===== config.mk =====
export PLATFORM = asap7
export DESIGN_NAME = cdc_tx_pacer_flat
export DESIGN_NICKNAME = d
export VERILOG_FILES = /design/src/rtl/cdc_pkg.sv /design/src/rtl/cdc_tx_pacer_if.sv /design/src/rtl/cdc_tx_pacer_sync_fifo.sv /design/src/rtl/cdc_tx_pacer.sv /design/src/flat_wrapper.sv
export SDC_FILE = /design/constraint.sdc
export NUM_CORES = 1
export LEC_CHECK = 0
export BUFFER_PORTS_ARGS = -buffer_cell BUFx4_ASAP7_75t_R
export CAP_MARGIN = 20
export CORE_ASPECT_RATIO = 0.6
export CORE_UTILIZATION = 40
export CORNER = WC
export DETAILED_ROUTE_END_ITERATION = 6
export GPL_ROUTABILITY_DRIVEN = 1
export PLACE_DENSITY = 0.71
export SYNTH_ARGS = -nofsm -noshare
export SYNTH_HDL_FRONTEND = slang
export SYNTH_SLANG_ARGS = --single-unit

===== constraint.sdc =====
# times in ps, capacitances in fF
create_clock -name clka -period 467 [get_ports clka]
set_input_delay 116.75 -clock clka [delete_from_list [all_inputs] [get_ports clka]]
set_output_delay 116.75 -clock clka [all_outputs]
set_load 0.5 [all_outputs]

===== src/rtl/cdc_pkg.sv =====
// cdc_pkg: shared types and sizing helpers for the clka->clkb word-transfer path
package cdc_pkg;
  localparam int CDC_DW = 8;
  typedef enum logic [1:0] {IDLE, HOLD, GAP} state_t;
  function automatic int cnt_width(input int h, input int l);
    int m;
    m = h > l ? h : l;
    return m > 2 ? $clog2(m) : 1;
  endfunction
endpackage


===== src/rtl/cdc_tx_pacer_if.sv =====
// cdc_tx_pacer_if: upstream valid/ready stream plus the paced synchroniser-facing outputs
interface cdc_tx_pacer_if #(parameter int DW = 8, parameter int DEPTH = 4);
  localparam int LW = $clog2(DEPTH + 1);
  logic [DW-1:0] in_data;
  logic          in_valid;
  logic          in_ready;
  logic [DW-1:0] dataa;
  logic          new_dataa;
  logic [LW-1:0] level;
  logic          busy;
  modport master (output in_data, in_valid, input in_ready, dataa, new_dataa, level, busy);
  modport slave  (input in_data, in_valid, output in_ready, dataa, new_dataa, level, busy);
endinterface


===== src/rtl/cdc_tx_pacer_sync_fifo.sv =====
// sync_fifo: power-of-two word FIFO with combinational head read and occupancy count
module sync_fifo #(
  parameter int DW = 8,
  parameter int DEPTH = 4,
  localparam int AW = $clog2(DEPTH),
  localparam int LW = $clog2(DEPTH + 1)
) (
  input  logic          clk,
  input  logic          rst,
  input  logic          push,
  input  logic          pop,
  input  logic [DW-1:0] wdata,
  output logic [DW-1:0] rdata,
  output logic          full,
  output logic          empty,
  output logic [LW-1:0] level
);
  logic [DW-1:0] mem_q [DEPTH];
  logic [AW-1:0] wp_q, wp_d, rp_q, rp_d;
  logic [LW-1:0] lvl_q, lvl_d;
  logic wr, rd;
  assign full  = lvl_q == LW'(DEPTH);
  assign empty = lvl_q == '0;
  assign level = lvl_q;
  assign rdata = mem_q[rp_q];
  // a full FIFO refuses writes even when a pop frees a slot this cycle
  always_comb begin
    wr    = push && !full;
    rd    = pop && !empty;
    wp_d  = wr ? wp_q + 1'b1 : wp_q;
    rp_d  = rd ? rp_q + 1'b1 : rp_q;
    lvl_d = lvl_q + LW'(wr) - LW'(rd);
  end
  always_ff @(posedge clk or posedge rst)
    if (rst) begin
      wp_q  <= '0;
      rp_q  <= '0;
      lvl_q <= '0;
    end else begin
      wp_q  <= wp_d;
      rp_q  <= rp_d;
      lvl_q <= lvl_d;
    end
  always_ff @(posedge clk)
    if (wr) mem_q[wp_q] <= wdata;
endmodule


===== src/rtl/cdc_tx_pacer.sv =====
// cdc_tx_pacer: buffers a byte stream and re-emits each word with a stretched, gapped strobe
module cdc_tx_pacer import cdc_pkg::*; #(
  parameter int DW = CDC_DW,
  parameter int DEPTH = 4,
  parameter int HIGH_CYCLES = 4,
  parameter int LOW_CYCLES = 4
) (
  input logic clka,
  input logic rsta,
  cdc_tx_pacer_if.slave bus
);
  localparam int CW = cnt_width(HIGH_CYCLES, LOW_CYCLES);
  state_t        state_q, state_d;
  logic [CW-1:0] cnt_q, cnt_d;
  logic [DW-1:0] dataa_q, dataa_d, head;
  logic          new_q, new_d;
  logic          load, hold_end, gap_end, full, empty;
  sync_fifo #(.DW(DW), .DEPTH(DEPTH)) u_fifo (
    .clk(clka), .rst(rsta), .push(bus.in_valid), .pop(load), .wdata(bus.in_data),
    .rdata(head), .full(full), .empty(empty), .level(bus.level)
  );
  // a word is loaded from IDLE or straight from an expired GAP for back-to-back pacing
  always_comb begin
    hold_end = state_q == HOLD && cnt_q == '0;
    gap_end  = state_q == GAP && cnt_q == '0;
    load     = !empty && (state_q == IDLE || gap_end);
    state_d  = load ? HOLD : hold_end ? GAP : gap_end ? IDLE : state_q;
    cnt_d    = load ? CW'(HIGH_CYCLES - 1) : hold_end ? CW'(LOW_CYCLES - 1) :
               cnt_q != '0 ? cnt_q - 1'b1 : cnt_q;
    dataa_d  = load ? head : dataa_q;
    new_d    = load || (new_q && !hold_end);
  end
  always_ff @(posedge clka or posedge rsta)
    if (rsta) begin
      state_q <= IDLE;
      cnt_q   <= '0;
      dataa_q <= '0;
      new_q   <= 1'b0;
    end else begin
      state_q <= state_d;
      cnt_q   <= cnt_d;
      dataa_q <= dataa_d;
      new_q   <= new_d;
    end
  assign bus.in_ready  = !full;
  assign bus.dataa     = dataa_q;
  assign bus.new_dataa = new_q;
  assign bus.busy      = state_q != IDLE || !empty;
endmodule


===== src/flat_wrapper.sv =====
// flat-port wrapper written by rule: the top's interface ports become plain ports
module cdc_tx_pacer_flat import cdc_pkg::*;
#(
  parameter int DW = CDC_DW,
  parameter int DEPTH = 4,
  parameter int HIGH_CYCLES = 4,
  parameter int LOW_CYCLES = 4
)
  (clka, rsta, bus_in_data, bus_in_valid, bus_in_ready, bus_dataa, bus_new_dataa, bus_level, bus_busy);
  cdc_tx_pacer_if #(.DW(DW), .DEPTH(DEPTH)) bus_i ();
  input logic clka;
  input logic rsta;
  input wire logic [$bits(bus_i.in_data)-1:0] bus_in_data;
  input wire logic [$bits(bus_i.in_valid)-1:0] bus_in_valid;
  output wire logic [$bits(bus_i.in_ready)-1:0] bus_in_ready;
  output wire logic [$bits(bus_i.dataa)-1:0] bus_dataa;
  output wire logic [$bits(bus_i.new_dataa)-1:0] bus_new_dataa;
  output wire logic [$bits(bus_i.level)-1:0] bus_level;
  output wire logic [$bits(bus_i.busy)-1:0] bus_busy;
  assign bus_i.in_data = bus_in_data;
  assign bus_i.in_valid = bus_in_valid;
  assign bus_in_ready = bus_i.in_ready;
  assign bus_dataa = bus_i.dataa;
  assign bus_new_dataa = bus_i.new_dataa;
  assign bus_level = bus_i.level;
  assign bus_busy = bus_i.busy;
  cdc_tx_pacer #(.DW(DW), .DEPTH(DEPTH), .HIGH_CYCLES(HIGH_CYCLES), .LOW_CYCLES(LOW_CYCLES)) u_core (.clka(clka), .rsta(rsta), .bus(bus_i));
endmodule

==> summary.md, run 1 <==
| Metric | Value |
|---|---|
| Status | completed |
| Starting Density | 0.4108 |
| Routed vias | 2,448 |
| Largest area contributor in the netlist | DFFHQNx1 |
| CTS tree | built |
| Tcrit/Tclk final | 0.9733 |
| Post-Syn Area | around 37 sq um |
| Post-synthesis cell type count | 29 |
| Most frequent cell after synthesis | INVx1 |
| Most frequent cells after synthesis | INVx1 (53), AND3x1 (35), DFFHQNx1 (32) |
| Area share of the largest cell type after synthesis | 0.2509 |
| Antenna cell count | 0 |
| Critical Path Source Type | register |
| M4 wire length | 58 microns |
| RD Place Congestion | 0.5212 |
| Slew Limit Fails | 0 |
| Worst R2R Setup Slack | 20 ps |
| Synth Register Bits | 52 |
| Kind of critical path | reg2out |
| Syn_area_per_cell | roughly 0.13 sq um |
| Layout cell share with drive strength beyond 1 | 0.3364 |
| Pleak | 0.4381 uW |
| Post-Place Cell Area | 40.82 sq um |
| IO Count | 25 |
| Layout Nets | 338 |
| Cells after Synth | approximately 280 |
| DR WL M3 | 291 microns |
| Post-route DRC violation count | 0 |
| Fin. Hold Viols | 0 |
| WL per Instance | about 1.7 microns |
| Global-route wire length before repair | 1072 microns |
| Detailed Route WL | 664 microns |
| Root Buffer | BUFx4 |
| Worst rel slew slack | 0.1593 |
| Delay-heaviest family, CP | flip-flops |
| Rows | 27 |
| Max clock buf depth | 2 |
| CP max FO | 6 |
| Crit path capture type | output pin |
| Initial DRC count | 65 |
| Clock skew | 5.362 ps |
| Die H | 9.469 microns |
| Worst-case reg-to-reg path depth | 8 |
| Buf/Inv on CP | 2 |
| Largest cells by area after synthesis | DFFHQNx1 (25%), DFFASRHQNx1 (20%), AND3x1 (8.2%), INVx1 (6.2%), OA211x2 (5.6%) |
| Core ar. | 90.54 sq um |
| Synthesis warning total | 1 |
| RR Endpoint | u_core.u_fifo.level[2] |
| Grt total ovfl | 0 |
| Tot GR Track Use | 0.06231 |
| Placed cell count | 371 |
| Min-Delay Endpoint | u_core.u_fifo.wp_q[0] |
| Largest net degree at the start of global routing | 34 |
| Asr flop ratio synth | 0.3846 |
| DRT Pass-1 Iters | 4 |
| WHS Path Cells | 3 |
| Die ar. | 136.8 sq um |
| Setup TNS | 0 ps |
| Fin crit period | between 400 and 500 ps |
| Vias in the first global route | 2,243 |
| Hold_sp | bus_in_valid |
| M2 wire length | 292 microns |
| Maximum vdd drop | 3.702 mV |
| DP HPWL | between 400 and 500 microns |
| Synth Flop Type | DFFHQNx1 |
| Syn-to-layout area delta | 12.90% |
| Critical path cell sequence | BUFx2, NAND2x2, OR2x4, BUFx4 |
| FMAX | 2200 MHz |
| Drt via density | 6.425 |
| Post-route ant nets | 0 |
| Worst-path clk slew | 42 ps |
| Max cap viols | 0 |
| Worst slew pin tran | around 270 ps |
| PortBufs | 24 |
| Crit path largest cell delay | 99 ps |
| Final setup viols | 0 |
| Clock Sinks | between 50 and 60 |
| Start of the worst register-to-register path | u_core.u_fifo.level[0] |
| Worst-Skew Late Latency | 85 ps |
| Total CTS buffers | 5 |
| CP arrival | 338 ps |
| RSZ-0062 raised after global routing | no |
| Depth of the CTS H-tree | 2 |
| Worst path slowest cell | DFFASRHQNx1 |
| Worst Path Required | between 300 and 400 ps |
| Worst hold path class | in2reg |
| Final instance area | about 42 sq um |
| Die X | 14.45 microns |
| Sequential share of the synthesized area | 0.4547 |
| PD cells | roughly 13,000 nW/um^2 |
| Final Non-Filler Cells | 381 |
stage by stage:
step / hold slack, ps / setup slack, ps / total power, uW / utilization
4_1_cts: 88.61 / 13.18 / 556.8 / 0.4625
2_1_floorplan: 94.63 / 12.59 / 465.7 / -
3_3_place_gp: 96.36 / 31.44 / 495.3 / 0.4509
3_5_place_dp: 96.61 / 25.61 / 498.2 / 0.4509
5_1_grt: 87.73 / 0.6088 / 578.6 / 0.4638
6_report: 91.01 / 12.48 / 556.7 / 0.4638
layer usage:
metal / global-route usage / vias to the layer above / share of wire
M7: 0 / - / 0
M4: 0.01931 / 24 / 0.087
M3: 0.1067 / 124 / 0.44
M6: 0 / 0 / 0
M1: - / 977 / -
M2: 0.1614 / 1323 / 0.44
M5: 0.01790 / 0 / 0.032
tightest hold or removal path, stage by stage:
cell and delay [ps]:
BUFx4 31, OAI21x1 16, XNOR2x2 40
cell usage in the layout, fill, tap and decap left out:
cell type and n:
AOI21x1 2, DFFHQNx1 32, NAND2x2 4, AO21x1 18
DFFASRHQNx1 20, OR2x4 1, INVx1 53, OAI22x1 1
AO221x1 1, AND2x2 3, OA211x2 18, NOR2x1 3
OR3x1 9, BUFx10 1, XNOR2x2 6, BUFx4 29
BUFx3 2, BUFx2 10, FAx1 1, OA21x2 12
OAI21x1 2, XOR2x1 1, TIEHIx1 20, AO21x2 19
AND3x1 35, NAND2x1 19, BUFx4f 1, INVx3 1
OR2x2 2, AND3x4 1
power breakdown:
group          leakage [uW]  switching [uW]  total, uW  internal (uW)
combinational         0.277             131        282            151
sequential            0.145            24.1        216            191
clock                0.0154            32.8       58.8           26.0
total                 0.438             188        557            369
cell type report:
type / instances / area, sq um
fillers: 445 / 48.55
flip-flops and latches: 52 / 16.91
clock buffers: 7 / 0.8311
tie cells: 20 / 0.8748
well taps: 54 / 1.575
repair buffers: 36 / 3.353
clock inverters: 1 / 0.07290
inverters: 53 / 2.318
multi-input cells: 158 / 16.05
worst max-delay path by stage:
| stage | from | endpoint | cells past startpoint |
|---|---|---|---|
| 3_3_place_gp | u_core.u_fifo.level[0] | u_core.u_fifo.level[2] | 7 |
| 2_1_floorplan | u_core.u_fifo.level[1] | u_core.u_fifo.level[2] | 7 |
| 6_report | u_core.u_fifo.level[1] | bus_in_ready | 4 |
| 4_1_cts | u_core.u_fifo.level[0] | bus_in_ready | 4 |
| 3_5_place_dp | u_core.u_fifo.level[0] | u_core.u_fifo.level[2] | 7 |
| 5_1_grt | u_core.u_fifo.level[1] | bus_in_ready | 4 |
timing repair:
action	in CTS	in global routing
cloned	0	0
pin swaps	0	0
endpoints found under the hold margin	0	0
setup buffers	3	0
setup endpoints to repair	1	2
resized for setup	0	2
hold buffers	0	0
flip-flops by register name, indices dropped and copies added, names as in the netlist:
name	count
u_core.cnt_q	2
u_core.u_fifo.level	3
u_core.u_fifo.wp_q	2
u_core.u_fifo.mem_q	32
u_core.bus.new_dataa	1
u_core.state_q	2
u_core.u_fifo.rp_q	2
u_core.bus.dataa	8
cells by family (layout without fill, tap and decap cells):
logic type,count (synthesis),in the layout,share of synthesized area
buffers and inverters,66,97,0.1152
and+or+nand+nor,77,77,0.1886
xor gates and xnor gates,7,7,0.03058
other,1,20,0.001176
DFF,52,52,0.4547
AOI/OAI and AO/OA,73,73,0.2042
adders and majority gates,1,1,0.005488
Power figures use the tool's default switching activity.
==> run 2: changes to the inputs <==
RECOVER_POWER = 50   (was default)
==> run 2 against run 1 <==
Against the previous run: wire length fell by 0.75%; core utilization fell by 0.064 points; highest routed layer unchanged; non-clock buffer count did not move; critical path type unchanged; critical endpoint unchanged; worst hold slack hardly changed; combinational power barely moved; largest power group unchanged; power shrank 0.26%.
==> summary.md, run 2 (synthesis results as in run 1) <==
| Metric | Value |
|---|---|
| Status | completed |
| Switch Pwr | 186.5 uW |
| Worst Path Required | 350 ps |
| Critical path cell sequence | BUFx2, NAND2x2, OR2x4, BUFx4 |
| Vias in the first global route | 2,243 |
| RSZ-0062 raised after global routing | no |
| Worst slew pin tran | ~270 ps |
| Global-route wire length before repair | approximately 1100 microns |
| Worst-case reg-to-reg path depth | 8 |
| Starting Density | 0.4108 |
| Total CTS buffers | 5 |
| Part of the power in the clock network | 0.106 |
| IO Count | 25 |
| Commonest non-fill, non-tap cell in the layout | INVx1 |
| Grt total ovfl | 0 |
| CTS tree | built |
| Die X | 14.45 microns |
| Depth of the CTS H-tree | 2 |
| PD cells | 13,240 nW/um^2 |
| Final WS setup | 12.21 ps |
| Max clock buf depth | 2 |
| Worst-path clk slew | 42 ps |
| Largest net degree at the start of global routing | 34 |
| DP HPWL | 467.3 microns |
| RD Place Congestion | 0.5212 |
| Pleak | 0.4376 uW |
| Kind of critical path | reg2out |
| Clock Sinks | 52 |
| Initial DRC count | 56 |
| Layout cell share with drive strength beyond 1 | 0.3333 |
| Slew Limit Fails | 0 |
| CP max FO | 6 |
| Detailed Route WL | around 660 microns |
| WL per Instance | 1.730 microns |
| DRT Pass-1 Iters | 4 |
| Max reg flops | 32 |
| Final Non-Filler Cells | 381 |
| Gate power share | 0.506 |
| Placed cell count | 371 |
| FMAX | 2199 MHz |
| RR Endpoint | u_core.u_fifo.level[2] |
| PortBufs | 24 |
| Tot GR Track Use | 0.06231 |
| Commonest non-fill, non-tap cells in the layout | INVx1 (53), AND3x1 (35), DFFHQNx1 (32) |
| Start of the worst register-to-register path | u_core.u_fifo.level[0] |
| Fin crit period | 454.8 ps |
| Sw frac | 0.3359 |
| Top reg by flops | u_core.u_fifo.mem_q |
| Root Buffer | BUFx4 |
| Final setup viols | 0 |
| Fin. Hold Viols | 0 |
| Worst-Skew Late Latency | between 80 and 90 ps |
| Setup TNS | 0 ps |
| Die H | 9.469 microns |
| Crit path capture type | output pin |
| Crit path largest cell delay | 99 ps |
| Sequential power share | 0.388 |
| Maximum vdd drop | 3.670 mV |
| Worst path slowest cell | DFFASRHQNx1 |
| Routed vias | 2,430 |
| Post-route DRC violation count | 0 |
| Setup crit start | u_core.u_fifo.level[1] |
| Worst hold path class | in2reg |
| Drt via density | 6.378 |
| Die ar. | 136.8 sq um |
| Syn-to-layout area delta | 12.74% |
| Max cap viols | 0 |
| Critical Path Source Type | register |
| Worst rel slew slack | 0.1659 |
| Clock skew | 5.286 ps |
| P_int | roughly 370 uW |
| Pre-CTS WS | 25.61 ps |
| Crit path capture | bus_in_ready |
| Post-route ant nets | 0 |
| Layout Nets | 338 |
| Rows | 27 |
| Worst R2R Setup Slack | roughly 19 ps |
| Core ar. | 90.54 sq um |
| CP arrival | 338 ps |
| Tcrit/Tclk final | 0.9739 |
| Antenna cell count | 0 |
| Hold_sp | bus_in_valid |
| Hold Buf Count CTS | 0 |
-- run 2: cell count changes in the layout (fill, tap and decap cells not counted) --
| cell | before | now |
|---|---|---|
| NAND2x2 | 4 | 3 |
| NAND2x1 | 19 | 20 |
-- run 2: metal layers --
| metal | track usage | up-vias | wire length (microns) | part of all wire |
|---|---|---|---|---|
| M4 | 0.01931 | 20 | 58 | 0.088 |
| M1 | - | 977 | - | - |
| M2 | 0.1614 | 1308 | 293 | 0.44 |
| M5 | 0.01790 | 0 | 20 | 0.030 |
| M7 | 0 | - | 0 | 0 |
| M6 | 0 | 0 | 0 | 0 |
| M3 | 0.1067 | 125 | 286 | 0.43 |
-- run 2: final cells by class --
class | instances | area [sq um]
inverters | 53 | 2.318
well taps | 54 | 1.575
clock buffers | 7 | 0.8311
clock inverters | 1 | 0.07290
multi-input cells | 158 | 15.99
tie cells | 20 | 0.8748
fillers | 445 | 48.61
flip-flops and latches | 52 | 16.91
repair buffers | 36 | 3.353
-- run 2: timing repair --
item                                   CTS  global route
setup endpoints to repair                1             2
setup buffers                            3             0
gates resized for setup                  0             2
endpoints found under the hold margin    0             0
-- run 2: metrics by stage --
step	area [sq um]	utilization	hold WS, ps	power [uW]
finish	41.93	0.4631	90.98	555.2
detailed placement	40.82	0.4509	96.61	498.2
global placement	40.82	0.4509	96.36	495.3
floorplan	38.02	-	94.63	465.7
global route	41.93	0.4631	87.73	577.6
CTS	41.87	0.4625	88.61	556.8
-- run 2: critical path, delay by kind of cell, from the launching register on --
| kind | cells | cell delay (ps) |
|---|---|---|
| buffers and inverters | 2 | 83 |
| flip-flops | 1 | 99 |
| AND/OR/NAND/NOR | 2 | 71 |
-- run 2: how the worst min path moves through the flow --
stage | to | cells past startpoint
4_1_cts | u_core.u_fifo.wp_q[0] | 3
3_3_place_gp | u_core.u_fifo.mem_q[2][3] | 2
6_report | u_core.u_fifo.wp_q[0] | 3
3_5_place_dp | u_core.u_fifo.mem_q[2][2] | 2
2_1_floorplan | u_core.u_fifo.mem_q[2][0] | 2
5_1_grt | u_core.u_fifo.wp_q[0] | 3
-- run 2: power groups by stage --
stage	Combinational [uW]	Clock, uW	Sequential (uW)
after CTS	282	59.4	215
after global routing	298	62.0	218
after detailed placement	276	0	223
after global placement	274	0	222
final	281	58.6	216
after floorplan	242	0	224
